$ cat src/rtl/demux1_to_2.sv
// Registered 1-to-2 demux: steers each accepted word into per-destination FIFO A (sel=1) or B (sel=0).
// One-cycle latency to the output port; a full destination stalls only the words aimed at it.

module demux1_to_2_fifo #(
    parameter int WIDTH = 32,
    parameter int DEPTH = 2,
    localparam int PW = (DEPTH > 1) ? $clog2(DEPTH) : 1,
    localparam int CW = $clog2(DEPTH + 1)
) (
    input  logic             clk,
    input  logic             rst,
    input  logic             push_i,
    input  logic [WIDTH-1:0] push_data_i,
    input  logic             pop_i,
    output logic [WIDTH-1:0] data_o,
    output logic             valid_o,
    output logic [CW-1:0]    count_o,
    output logic             full_o
);

    logic [WIDTH-1:0] mem_q [DEPTH];
    logic [PW-1:0]    wr_ptr_q, wr_ptr_d;
    logic [PW-1:0]    rd_ptr_q, rd_ptr_d;
    logic [CW-1:0]    count_q, count_d;
    logic             pop;

    assign valid_o = (count_q != '0);
    assign full_o  = (count_q == CW'(DEPTH));
    assign count_o = count_q;
    assign data_o  = mem_q[rd_ptr_q];
    // A pop request against an empty FIFO is dropped so the count cannot underflow.
    assign pop     = pop_i & valid_o;

    always_comb begin
        wr_ptr_d = wr_ptr_q;
        rd_ptr_d = rd_ptr_q;
        count_d  = count_q;
        if (push_i) begin
            wr_ptr_d = wr_ptr_q + PW'(1);
        end
        if (pop) begin
            rd_ptr_d = rd_ptr_q + PW'(1);
        end
        if (push_i && !pop) begin
            count_d = count_q + CW'(1);
        end else if (!push_i && pop) begin
            count_d = count_q - CW'(1);
        end
    end

    always_ff @(posedge clk or posedge rst) begin
        if (rst) begin
            wr_ptr_q <= '0;
            rd_ptr_q <= '0;
            count_q  <= '0;
            for (int i = 0; i < DEPTH; i++) begin
                mem_q[i] <= '0;
            end
        end else begin
            wr_ptr_q <= wr_ptr_d;
            rd_ptr_q <= rd_ptr_d;
            count_q  <= count_d;
            if (push_i) begin
                mem_q[wr_ptr_q] <= push_data_i;
            end
        end
    end

endmodule

module demux1_to_2 #(
    parameter int WIDTH = 32,
    parameter int DEPTH = 2,
    localparam int CW = $clog2(DEPTH + 1)
) (
    input  logic             clk,
    input  logic             rst,
    input  logic [WIDTH-1:0] in_data,
    input  logic             in_valid,
    input  logic             in_sel,
    output logic             in_ready,
    output logic [WIDTH-1:0] a_data,
    output logic             a_valid,
    input  logic             a_ready,
    output logic [WIDTH-1:0] b_data,
    output logic             b_valid,
    input  logic             b_ready,
    output logic [CW-1:0]    a_count,
    output logic [CW-1:0]    b_count
);

    logic a_full, b_full;
    logic push_a, push_b;

    // Ready looks only at registered occupancy, never at the consumer readies.
    assign in_ready = in_sel ? !a_full : !b_full;
    assign push_a   = in_valid & in_ready &  in_sel;
    assign push_b   = in_valid & in_ready & !in_sel;

    demux1_to_2_fifo #(.WIDTH(WIDTH), .DEPTH(DEPTH)) u_fifo_a (
        .clk         (clk),
        .rst         (rst),
        .push_i      (push_a),
        .push_data_i (in_data),
        .pop_i       (a_ready),
        .data_o      (a_data),
        .valid_o     (a_valid),
        .count_o     (a_count),
        .full_o      (a_full)
    );

    demux1_to_2_fifo #(.WIDTH(WIDTH), .DEPTH(DEPTH)) u_fifo_b (
        .clk         (clk),
        .rst         (rst),
        .push_i      (push_b),
        .push_data_i (in_data),
        .pop_i       (b_ready),
        .data_o      (b_data),
        .valid_o     (b_valid),
        .count_o     (b_count),
        .full_o      (b_full)
    );

endmodule
$ cat config.mk
export PLATFORM = ihp-sg13g2
export DESIGN_NAME = demux1_to_2
export DESIGN_NICKNAME = d
export VERILOG_FILES = /design/src/rtl/demux1_to_2.sv
export SDC_FILE = /design/constraint.sdc
export NUM_CORES = 1
export LEC_CHECK = 0
export BUFFER_PORTS_ARGS = -buffer_cell sg13g2_buf_2
export CORE_MARGIN = 20
export CORE_UTILIZATION = 61
export CTS_CLUSTER_SIZE = 7
export DETAILED_ROUTE_END_ITERATION = 8
export PLACE_DENSITY = 0.91
export SLEW_MARGIN = 10
export SYNTH_ARGS = -nofsm -noshare
export SYNTH_HDL_FRONTEND = slang
export SYNTH_SLANG_ARGS = --single-unit
$ cat constraint.sdc
create_clock -name clk -period 4.07 [get_ports clk]
set_input_delay 0.2035 -clock clk [delete_from_list [all_inputs] [get_ports clk]]
set_output_delay 0.2035 -clock clk [all_outputs]
set_load 0.005 [all_outputs]
# Word-level counts from Yosys, hierarchy flattened
# Index checks and enable logic that the tools add are counted.
dict set report totals {
  output_inout_bits 71
  ram_bits 0
  latchBits 0
  in_bits 38
  romBits 0
  wordCells 69
  ff_bits 136
  memories 0
}
dict set report op_classes {
  bitwise_logic 9
  n_reduce_logical 17
  n_addsub 8
  shift 0
  n_lt_le_gt_ge 6
  n_eq_ne 2
  n_div 0
  muxes 17
  multipliers 0
}
# cell count
set ops {}
lappend ops {{32-bit 2-to-1 mux} 8}
lappend ops {{64-bit bitwise mux} 2}
lappend ops {{32-bit demux with 1-bit select} 2}
lappend ops {{2-bit >= comparator, second input constant} 4}
lappend ops {{2-bit 2-to-1 mux} 4}
lappend ops {{1-bit inverter with 2-bit output} 4}
lappend ops {{2-bit nonzero test} 4}
lappend ops {{1-bit zero test} 7}
lappend ops {{1-bit logical AND} 6}
lappend ops {{1-bit AND} 5}
lappend ops {{1-bit adder, second input constant} 4}
lappend ops {{2-bit by 1-bit adder with 2-bit output, second input constant} 2}
lappend ops {{2-bit equality test, second input constant} 2}
lappend ops {{2-bit by 1-bit < comparator with 1-bit output, second input constant} 2}
lappend ops {{2-bit by 1-bit subtractor with 2-bit output, second input constant} 2}
lappend ops {{1-bit 2-to-1 mux} 1}

# Logic depth before layout (Yosys ltp)
# Gate-level depths: netlist of run 1.
dict set report depth {
  ltp_word 9
  mapped_depth 6
  depth_no_buf 3
}

# Cells and area by module
# From an unflattened synthesis of run 1, not the netlist that was laid out.
dict set report hier_totals {
  hier_cells 388
  hier_area_um2 10870.1
}
# mod seq_area_each_um2 n_inst area_each_um2 cells_per_inst
set by_module_without_submodules {}
lappend by_module_without_submodules {demux1_to_2_fifo 3331.2 2 5401.5 191}
lappend by_module_without_submodules {demux1_to_2 0.0 1 67.1 6}

# Worst setup path before layout of run 1
# No wires, ideal clock.
dict set report synth_path {
  kind {register to register}
  start {register u_fifo_b.count_q[0] (netlist: u_fifo_b.count_o[0])}
  end {register u_fifo_b.mem_q[0] in the netlist's numbering}
  stages_incl_launch_ff 7
  arrival_time_ns 0.814
  setup_time_ns 0.118
  path_slack_ns 3.138
  path_cell_list {dfrbpq_1 buf_16 nand2b_2 nand3_1 buf_8 buf_16 mux2_1}
}
dict set report synth_via {
  elab_chain_len 5
}
# item line
set synth_rtl {}
lappend synth_rtl {{start: declaration} 24} ;# logic [CW-1:0] count_q, count_d;
lappend synth_rtl {{start signal: assignment} 62} ;# count_q <= count_d;
lappend synth_rtl {{2-bit equality test} 28} ;# assign full_o = (count_q == CW'(DEPTH));
lappend synth_rtl {{1-bit zero test} 96} ;# assign in_ready = in_sel ? !a_full : !b_full;
lappend synth_rtl {{1-bit 2-to-1 mux} 96}
lappend synth_rtl {{1-bit AND (2 in series)} 98} ;# assign push_b = in_valid & in_ready & !in_sel;
lappend synth_rtl {{end signal: indexed assignment} 64} ;# mem_q[wr_ptr_q] <= push_data_i;
lappend synth_rtl {{end: declaration} 21} ;# logic [WIDTH-1:0] mem_q [DEPTH];
# Every way passes these cells.
# A chain may end at the register's enable or synchronous reset.

# Final worst setup path of run 1
dict set report layout_path {
  start {register u_fifo_b.rd_ptr_q}
  end {output b_data[21]}
}
dict set report layout_via {
  elab_chain_len 4
}
# item line
set layout_rtl {}
lappend layout_rtl {{start: declaration} 23} ;# logic [PW-1:0] rd_ptr_q, rd_ptr_d;
lappend layout_rtl {{start signal: assignment} 61} ;# rd_ptr_q <= rd_ptr_d;
lappend layout_rtl {{1-bit inverter with 2-bit output (not written as such)} 30} ;# assign data_o = mem_q[rd_ptr_q];
lappend layout_rtl {{32-bit 2-to-1 mux (not written as such) (3 in series)} 30}
lappend layout_rtl {{end: declaration} 85} ;# output logic [WIDTH-1:0] b_data,
# Every way passes these cells. The select of a mux whose other input is x is not followed.

==> results of run 1 <==
==> per-layer routing <==
| metal | wire length [um] | global-route usage, % | part of all wire, % |
|---|---|---|---|
| Metal5 | 0 | 0 | 0 |
| Metal4 | 176 | 0 | 0.85 |
| Metal3 | 9380 | 14.5 | 45 |
| Metal2 | 11100 | 23.4 | 54 |
==> registers in the layout, indices dropped and copies added, names as in the netlist <==
| register | cells |
|---|---|
| u_fifo_a.rd_ptr_q | 1 |
| u_fifo_b.count_o | 2 |
| u_fifo_b.rd_ptr_q | 1 |
| u_fifo_a.wr_ptr_q | 1 |
| u_fifo_a.count_o | 2 |
| u_fifo_a.mem_q | 64 |
| u_fifo_b.mem_q | 64 |
| u_fifo_b.wr_ptr_q | 1 |
==> power by group <==
group | internal, mW | total [mW] | switching (mW)
logic | 0.900 | 1.40 | 0.502
clock network | 0.589 | 0.970 | 0.381
registers | 2.64 | 2.89 | 0.247
total | 4.13 | 5.26 | 1.13
==> logic make-up after synthesis <==
| family | synth area share [%] |
|---|---|
| simple gates | 2.33 |
| buf+inv | 6.22 |
| flops | 58.9 |
| xor+xnor | 0.257 |
| mux | 31.3 |
| compound gates | 0.994 |
==> worst paths after layout <==
check	from	endpoint	slack, ps
max	u_fifo_b.rd_ptr_q$_DFFE_PP0P_	b_data[21]	2260
min	rst	u_fifo_b.mem_q[14]$_DFFE_PP0P_	70
max reg2reg	u_fifo_b.count_o[1]$_DFFE_PP0P_	u_fifo_b.mem_q[51]$_DFFE_PP0P_	2260
min reg2reg	u_fifo_a.mem_q[16]$_DFFE_PP0P_	u_fifo_a.mem_q[16]$_DFFE_PP0P_	320
max in group asynchronous	rst	u_fifo_a.mem_q[57]$_DFFE_PP0P_	2900
min in group clk	in_sel	u_fifo_b.count_o[1]$_DFFE_PP0P_	90
==> final cells by class <==
| class | instances | area [um2] | area share [%] |
|---|---|---|---|
| Sequential cell | 136 | 6660 | 49.7 |
| Timing Repair Buffer | 189 | 1880 | 14.0 |
| Clock inverter | 8 | 43.5 | 0.325 |
| Clock buffer | 49 | 856 | 6.39 |
| Inverter | 3 | 16.3 | 0.122 |
| Multi-Input combinational cell | 234 | 3950 | 29.4 |
==> worst max-delay path: cells and delay by family (launching register included) <==
kind / cells / cell delay (ps)
flops: 1 / 300
buf+inv: 3 / 650
mux: 1 / 240
==> cells in the final DEF (no fill, tap or decap), types with 8 or more instances in the layout <==
cell,synthesis,final
inv_1,3,11
o21ai_1,8,8
buf_1,2,47
buf_2,6,108
dfrbpq_1,136,136
mux2_1,193,193
buf_4,0,33
buf_8,7,16
dlygate4sd3_1,0,34
==> what timing repair did <==
item | CTS | global route
endpoints found under the hold margin | 84 | 15
setup buffers | 0 | 0
hold buffers | 29 | 5
==> flow_metrics.env, run 1 <==
export IMPL_critical_path_class="reg -> out"
export IMPL_fmax_mhz=551
export IMPL_remaining_drc_errors=0
export IMPL_tightest_slew_ps=488
export IMPL_drtPass1Iterations=4
export IMPL_viasPerCell=6.33
export IMPL_die_h_um=176
export IMPL_start_util_pct=62.9
export IMPL_seq_area_frac_synth_pct=58.9
export IMPL_p_leak_nw=408
export IMPL_gp_congestion=0.535
export IMPL_synth_top_area_cell="dfrbpq_1"
export IMPL_status="finished with violations"
export IMPL_synthTopCellsByCount="mux2_1, dfrbpq_1, buf_16"
export IMPL_worstSkewPairLatency_ps=420
export IMPL_finalNonFillerCells=619
export IMPL_relSlewSlack_pct=80.5
export IMPL_grt_pass1_vias=4444
export IMPL_cts_resized=0
export IMPL_fin_skew_ps=9.00
export IMPL_grt_overflow=0
export IMPL_dp_hpwl_mm=14.8
export IMPL_cpPeakStageDelay_ps=300
export IMPL_rr_worst_depth=6
export IMPL_stdcell_area_um2=13400
export IMPL_synthCells=398
export IMPL_core_area_um2=18000
export IMPL_crit_top_cell="buf_1"
export IMPL_peakVddDrop_mv=2.67
export IMPL_cp_arrival_ps=1610
export IMPL_worstHoldPathType="in -> async"
export IMPL_ant_nets=0
export IMPL_maxCapViolations=0
export IMPL_finalCritPeriodShare_pct=44.6
export IMPL_crit_slowest_cell="dfrbpq_1"
export IMPL_dieArea_um2=31000
export IMPL_synth_nets=436
export IMPL_crit_fanout=8
export IMPL_ys_top_cells_by_area="dfrbpq_1, mux2_1, buf_16"
export IMPL_grt_use_total_pct=9.20
export IMPL_vias=3917
export IMPL_first_iter_violations=146
export IMPL_area_growth_pct=18.5
export IMPL_io_buffers=108
export IMPL_syn_area_per_cell_um2=28.4
export IMPL_cts_sinks=136
export IMPL_die_w_um=176
export IMPL_yosys_warnings=1
export IMPL_fin_ws_ps=2260
export IMPL_cts_path_max_buffers=3
export IMPL_syn_cell_area_um2=11300
export IMPL_wirelength_mm=20.7
export IMPL_num_tap_cells=0
export IMPL_wl_per_cell_um=33.4
export IMPL_ys_flop_type="dfrbpq_1"
export IMPL_grt_max_degree=17
export IMPL_drive_above_1_share_pct=27.1
export IMPL_yosysUniqueCellTypes=25
export IMPL_fanout_violations=1
export IMPL_hold_viol=0
export IMPL_cp_cell_sequence="buf_1 -> buf_1 -> mux2_1 -> buf_2"
export IMPL_ios=109
export IMPL_power_density_nw_per_um2=393
export IMPL_worstPathRequired_ps=3870
export IMPL_diodes=0
export IMPL_grt_pass1_wl_mm=32.5
export IMPL_dpl_cell_count=528
export IMPL_slew_violations=0
export IMPL_endpoint_kind="primary output"
export IMPL_cts_clk_slew_worst_paths_ps=40
export IMPL_synth_seq_cells=136
export IMPL_cts_buffers=49
export IMPL_setup_viol=0
export IMPL_whs_ps=70.7
export IMPL_root_buffer="buf_4"
export IMPL_antenna_found_initial=0
export IMPL_cts_tree="built"
export IMPL_violations="max-fanout violations"
export IMPL_place_worst_setup_slack_ps=2200
export IMPL_fin_tns_setup_ps=0
export IMPL_yosysTopAreaCellShare_pct=58.9
export IMPL_final_net_count=651
export IMPL_h_tree_depth=5
export IMPL_rsz0062_at_grt="false"
export IMPL_yosysMostFrequentCell="mux2_1"
export IMPL_power_mw=5.26
export IMPL_fin_util_pct=74.6
export IMPL_period_needed_ps=1810
export IMPL_fill_cells=671
export IMPL_place_area_um2=11900
export IMPL_startpoint_type="register"
export IMPL_num_rows=35
(Power assumes the default switching activity.)
==> run 2: changes to the inputs <==
Settings changed: ABC_AREA from default to 1, CORE_UTILIZATION 61 to 57, PLACE_DENSITY 0.91 to 0.85.
Clock period 4.07 ns to 1.7 ns, I/O delays scaled along.
==> run 2 against run 1 <==
  * The flow still finishes with violations (max-fanout violations)
  * Synthesized cell count increased by 43%
  * Clock power grew to 4.1 times the previous value
  * Worst hold slack worse by 42 ps
  * Sequential cell count unchanged
  * Setup slack got worse by 2000 ps
  * Sequential share of layout area fell by 4.0 points
  * Power grew to 2.8 times the previous value
  * Die area up 9.8%
  * Critical path type is now reg -> reg
==> flow_metrics.env, run 2 <==
export IMPL_final_net_count=841
export IMPL_hold_viol=0
export IMPL_syn_area_per_cell_um2=21.0
export IMPL_die_h_um=185
export IMPL_diodes=0
export IMPL_area_growth_pct=22.3
export IMPL_cts_path_max_buffers=3
export IMPL_drtPass1Iterations=4
export IMPL_power_density_nw_per_um2=1010
export IMPL_p_leak_nw=491
export IMPL_remaining_drc_errors=0
export IMPL_yosysTopAreaCellShare_pct=55.9
export IMPL_drive_above_1_share_pct=29.9
export IMPL_grt_pass1_wl_mm=35.5
export IMPL_vias=4832
export IMPL_dr_wl_metal3_mm=9.75
export IMPL_grt_use_total_pct=9.11
export IMPL_crit_fanout=8
export IMPL_num_tap_cells=0
export IMPL_relSlewSlack_pct=85.3
export IMPL_antenna_found_initial=0
export IMPL_status="finished with violations"
export IMPL_worstSkewPairLatency_ps=360
export IMPL_viasPerCell=5.97
export IMPL_die_w_um=185
export IMPL_first_iter_violations=319
export IMPL_syn_cell_area_um2=11900
export IMPL_startpoint_type="register"
export IMPL_grt_overflow=0
export IMPL_reg_top3="u_fifo_a.mem_q (64), u_fifo_b.mem_q (64)"
export IMPL_dpl_cell_count=715
export IMPL_finalNonFillerCells=809
export IMPL_ys_top_cells_by_area="dfrbpq_1, mux2_1, a21oi_2"
export IMPL_synth_top_area_cell="dfrbpq_1"
export IMPL_peakVddDrop_mv=14.8
export IMPL_yosys_warnings=1
export IMPL_finalCritPeriodShare_pct=87.1
export IMPL_cpPeakStageDelay_ps=340
export IMPL_maxCapViolations=0
export IMPL_endpoint_kind="register"
export IMPL_critical_path_class="reg -> reg"
export IMPL_tightest_slew_ps=367
export IMPL_cts_clk_slew_worst_paths_ps=30
export IMPL_critPathLaunch="u_fifo_b.count_o[0]$_DFFE_PP0P_"
export IMPL_core_area_um2=20100
export IMPL_crit_slowest_cell="nand4_1"
export IMPL_cts_tree="built"
export IMPL_h_tree_depth=5
export IMPL_rsz0062_at_grt="false"
export IMPL_yosysMostFrequentCell="dfrbpq_1"
export IMPL_synth_simple_area_share_pct=10.1
export IMPL_synth_xor_area_share_pct=1.10
export IMPL_fanout_violations=1
export IMPL_io_buffers=108
export IMPL_hold_start="in_sel"
export IMPL_synth_comb_area_leader="compound AO/OA/AOI/OAI gates"
export IMPL_seq_area_frac_synth_pct=55.9
export IMPL_route_metal4_wl_um=359
export IMPL_fmax_mhz=675
export IMPL_synthCells=569
export IMPL_wirelength_mm=22.7
export IMPL_wl_metal2_mm=12.6
export IMPL_yosysUniqueCellTypes=23
export IMPL_slew_violations=0
export IMPL_wl_per_cell_um=28.0
export IMPL_cts_buffers=49
export IMPL_ant_nets=0
export IMPL_synth_nets=607
export IMPL_synth_mux_area_share_pct=9.74
export IMPL_ys_flop_type="dfrbpq_1"
export IMPL_fin_tns_setup_ps=0
export IMPL_root_buffer="buf_8"
export IMPL_fin_skew_ps=7.21
export IMPL_worstHoldPathType="in -> reg"
export IMPL_synthTopCellsByCount="dfrbpq_1, nand2_1, mux2_1, o21ai_1, a21oi_2"
export IMPL_regToRegSetupSlack_ps=220
export IMPL_cp_cell_sequence="inv_4 -> nand2_2 -> nand4_1 -> nor2_2 -> buf_2 -> buf_1 -> nor2_1 -> a21oi_2"
export IMPL_cts_resized=0
export IMPL_dp_hpwl_mm=16.0
export IMPL_cp_arrival_ps=1710
export IMPL_num_rows=37
export IMPL_dieArea_um2=34100
export IMPL_final_cell_mix="dfrbpq_1, buf_2, nand2_1, buf_1"
export IMPL_synth_compound_area_share_pct=12.4
export IMPL_grt_pass1_vias=5106
export IMPL_ios=109
export IMPL_violations="max-fanout violations"
export IMPL_synth_seq_cells=136
export IMPL_setup_viol=0
export IMPL_grt_max_degree=17
export IMPL_final_common_cell="dfrbpq_1"
export IMPL_cts_sinks=136
export IMPL_start_util_pct=59.2
export IMPL_reg2reg_from="u_fifo_b.count_o[0]$_DFFE_PP0P_"
export IMPL_period_needed_ps=1480
export IMPL_worstPathRequired_ps=1930
export IMPL_gp_congestion=0.533
run 2: final cells by class:
cell class              count  area, um2
clock buffers              49       1500
clock inverters             8       43.5
fillers                   810       5560
inverters                  39        238
multi-input cells         357       3980
flip-flops and latches    136       6660
repair buffers            220       2150
run 2: logic make-up (layout without fill, tap and decap cells):
group | count (synthesis) | count (layout)
AOI/OAI and AO/OA | 130 | 130
buffers and inverters | 76 | 316
DFF | 136 | 136
xor gates and xnor gates | 9 | 9
and+or+nand+nor | 154 | 154
muxes | 64 | 64
run 2: repair_timing:
item / in CTS / in global routing
hold endpoints to repair: 120 / 0
hold buffers: 37 / 0
setup buffers: 0 / 0
setup endpoints to repair: 0 / 0
run 2: path summary, 6_finish.rpt:
| kind | endpoint | depth (start not counted) |
|---|---|---|
| max reg2reg | u_fifo_b.mem_q[46]$_DFFE_PP0P_ | 8 |
| max in group asynchronous | u_fifo_a.mem_q[32]$_DFFE_PP0P_ | 6 |
| max | u_fifo_b.mem_q[46]$_DFFE_PP0P_ | 8 |
| min | u_fifo_a.count_o[0]$_DFFE_PP0P_ | 4 |
| min reg2reg | u_fifo_a.mem_q[23]$_DFFE_PP0P_ | 2 |
| min in group asynchronous | u_fifo_b.mem_q[38]$_DFFE_PP0P_ | 3 |
run 2: per-stage QoR:
| step | total power, mW | worst slack (ps) | hold slack, ps | instance area (um2) | util [%] |
|---|---|---|---|---|---|
| finish | 14.7 | 219 | 28.5 | 14600 | 72.4 |
| floorplan | 9.42 | 220 | 206 | 11900 | - |
| CTS | 14.8 | 219 | 5.88 | 14600 | 72.4 |
| global route | 15.4 | 91.1 | 26.9 | 14600 | 72.4 |
| detailed placement | 10.7 | 272 | 281 | 12400 | 61.7 |
| global placement | 10.5 | 352 | 277 | 12400 | 61.7 |
run 2: worst max-delay path, delay by kind of cell (launching register included):
kind | cells | cell delay, ps
AOI/OAI and AO/OA | 1 | 80
DFF | 1 | 230
buffers and inverters | 3 | 450
and+or+nand+nor | 4 | 580
run 2: metal layers:
| metal | GRT usage [%] | vias up | part of all wire (%) |
|---|---|---|---|
| Metal5 | 0 | - | 0.031 |
| Metal4 | 0 | 2 | 1.6 |
| Metal3 | 13.8 | 73 | 43 |
| Metal2 | 23.9 | 2281 | 55 |
| Metal1 | - | 2476 | - |
run 2: power by group:
| part | switching [mW] | internal, mW |
|---|---|---|
| clock network | 1.15 | 2.80 |
| logic | 1.76 | 2.00 |
| registers | 0.604 | 6.37 |
==> run 3: changes to the inputs <==
Settings changed: ABC_AREA 1 to default, CORE_UTILIZATION 57 to 56.
==> run 3 against run 2 <==
  * Clock skew fell by 0.70 ps
  * Routed wire length shrank 7.1%
  * Highest routed layer is now Metal4
  * Power shrank 2.7%
  * Clock-buffer cell count is the same
  * Sequential share of layout area increased by 1.3 points
  * The run still ends with max-fanout violations unresolved
  * Core utilization is 1.2 points higher
  * Worst hold slack improved by 5.5 ps
  * Final area fell by 2.8%
  * Die area decreased by 2.7%
  * Largest power group unchanged
  * Critical path type is now reg -> out
==> flow_metrics.env, run 3 (synthesis results as in run 1) <==
export IMPL_combPwrFrac_pct=23.8
export IMPL_tightest_slew_ps=307
export IMPL_endpoint_kind="primary output"
export IMPL_final_common_cell="mux2_1"
export IMPL_fin_skew_ps=6.51
export IMPL_place_worst_setup_slack_ps=411
export IMPL_drive_above_1_share_pct=28.7
export IMPL_peakVddDrop_mv=10.4
export IMPL_reg_top3="u_fifo_a.mem_q (64), u_fifo_b.mem_q (64)"
export IMPL_place_area_um2=12100
export IMPL_final_net_count=660
export IMPL_fin_util_pct=73.6
export IMPL_finalNonFillerCells=628
export IMPL_fin_tns_setup_ps=0
export IMPL_fin_ws_ps=261
export IMPL_cts_clk_slew_worst_paths_ps=20
export IMPL_power_mw=14.3
export IMPL_slew_violations=0
export IMPL_cts_sinks=136
export IMPL_root_buffer="buf_8"
export IMPL_diodes=0
export IMPL_worstSkewPairLatency_ps=370
export IMPL_viasPerCell=6.21
export IMPL_num_rows=36
export IMPL_ant_nets=0
export IMPL_cts_resized=0
export IMPL_power_density_nw_per_um2=1010
export IMPL_final_cell_mix="mux2_1, dfrbpq_1, buf_2, buf_1, dlygate4sd3_1"
export IMPL_h_tree_depth=5
export IMPL_wl_metal2_mm=11.9
export IMPL_grt_max_degree=17
export IMPL_drtPass1Iterations=4
export IMPL_dpl_cell_count=536
export IMPL_p_clk_share_pct=27.8
export IMPL_cts_tree="built"
export IMPL_intPower_mw=11.3
export IMPL_period_needed_ps=1440
export IMPL_wirelength_mm=21.1
export IMPL_grt_pass1_wl_mm=32.1
export IMPL_die_h_um=182
export IMPL_rsz0062_at_grt="false"
export IMPL_remaining_drc_errors=0
export IMPL_startpoint_type="register"
export IMPL_start_util_pct=58.7
export IMPL_p_switching_mw=2.97
export IMPL_hold_viol=0
export IMPL_stdcell_area_um2=14200
export IMPL_violations="max-fanout violations"
export IMPL_whs_ps=34.0
export IMPL_dieArea_um2=33200
export IMPL_cts_path_max_buffers=3
export IMPL_dr_wl_metal3_mm=8.95
export IMPL_grt_use_total_pct=8.55
export IMPL_grt_overflow=0
export IMPL_finalCritPeriodShare_pct=84.6
export IMPL_maxCapViolations=0
export IMPL_fmax_mhz=695
export IMPL_cp_arrival_ps=1350
export IMPL_core_area_um2=19300
export IMPL_status="finished with violations"
export IMPL_routed_top_layer="Metal4"
export IMPL_dp_hpwl_mm=14.9
export IMPL_ios=109
export IMPL_power_frac_seq_pct=48.4
export IMPL_critical_path_class="reg -> out"
export IMPL_cts_buffers=49
export IMPL_route_metal4_wl_um=275
export IMPL_io_buffers=108
export IMPL_num_tap_cells=0
export IMPL_vias=3897
export IMPL_wl_per_cell_um=33.6
export IMPL_relSlewSlack_pct=87.8
export IMPL_antenna_found_initial=0
export IMPL_area_growth_pct=25.3
export IMPL_first_iter_violations=165
export IMPL_fanout_violations=1
export IMPL_setup_viol=0
export IMPL_worstPathRequired_ps=1620
export IMPL_worstHoldPathType="in -> reg"
export IMPL_die_w_um=182
export IMPL_switching_share_pct=20.8
export IMPL_grt_pass1_vias=4356
export IMPL_crit_fanout=7
export IMPL_gp_congestion=0.533
export IMPL_p_leak_nw=465
[run 3: cell count changes in the layout (fill, tap and decap cells not counted), moves of 3 or more]
| cell | previous run | this run |
|---|---|---|
| a21oi_2 | 56 | 0 |
| nand2_1 | 75 | 3 |
| nand2_2 | 4 | 1 |
| inv_1 | 43 | 10 |
| mux2_1 | 64 | 193 |
| xnor2_1 | 9 | 2 |
| o21ai_1 | 64 | 8 |
| nor2_2 | 11 | 0 |
| and2_1 | 0 | 3 |
| nor2b_1 | 0 | 3 |
| buf_1 | 67 | 44 |
| a21oi_1 | 10 | 3 |
| nor2_1 | 55 | 1 |
[run 3: power groups by stage]
stage,registers (mW),logic (mW),clock network [mW]
floorplan,6.71,2.25,0
global placement,6.87,3.28,0
detailed placement,6.93,3.36,0
CTS,6.91,3.44,3.98
global route,7.03,3.69,4.15
finish,6.92,3.40,3.98
[run 3: layout make-up]
| class | count | area, um2 |
|---|---|---|
| Clock buffer | 49 | 1500 |
| Inverter | 3 | 18.1 |
| Sequential cell | 136 | 6660 |
| Timing Repair Buffer | 198 | 2000 |
| Multi-Input combinational cell | 234 | 3950 |
| Fill cell | 714 | 5090 |
| Clock inverter | 8 | 43.5 |
[run 3: worst paths after layout]
check	startpoint	slack (ps)	depth (start not counted)	end
min in group asynchronous	rst	370	3	u_fifo_b.mem_q[49]$_DFFE_PP0P_
setup reg to reg	u_fifo_a.count_o[1]$_DFFE_PP0P_	410	5	u_fifo_a.mem_q[21]$_DFFE_PP0P_
setup / recovery	u_fifo_a.rd_ptr_q$_DFFE_PP0P_	260	4	a_data[24]
hold reg to reg	u_fifo_a.mem_q[45]$_DFFE_PP0P_	310	1	u_fifo_a.mem_q[45]$_DFFE_PP0P_
max in group asynchronous	rst	660	6	u_fifo_a.mem_q[36]$_DFFE_PP0P_
hold / removal	in_sel	30	4	u_fifo_b.count_o[1]$_DFFE_PP0P_
[run 3: repair_timing]
action / CTS / global route
hold endpoints to repair: 133 / 0
setup buffers: 0 / 0
hold buffers: 35 / 0
[run 3: worst max-delay path, stage by stage (launching register included)]
cell	delay (ps)
dfrbpq_1	310
buf_2	200
buf_1	170
mux2_1	210
buf_2	100
[run 3: routing by layer]
| layer | GRT usage, % | up-vias |
|---|---|---|
| Metal3 | 12.9 | 45 |
| Metal5 | 0 | - |
| Metal1 | - | 1993 |
| Metal2 | 22.5 | 1859 |
| Metal4 | 0 | 0 |
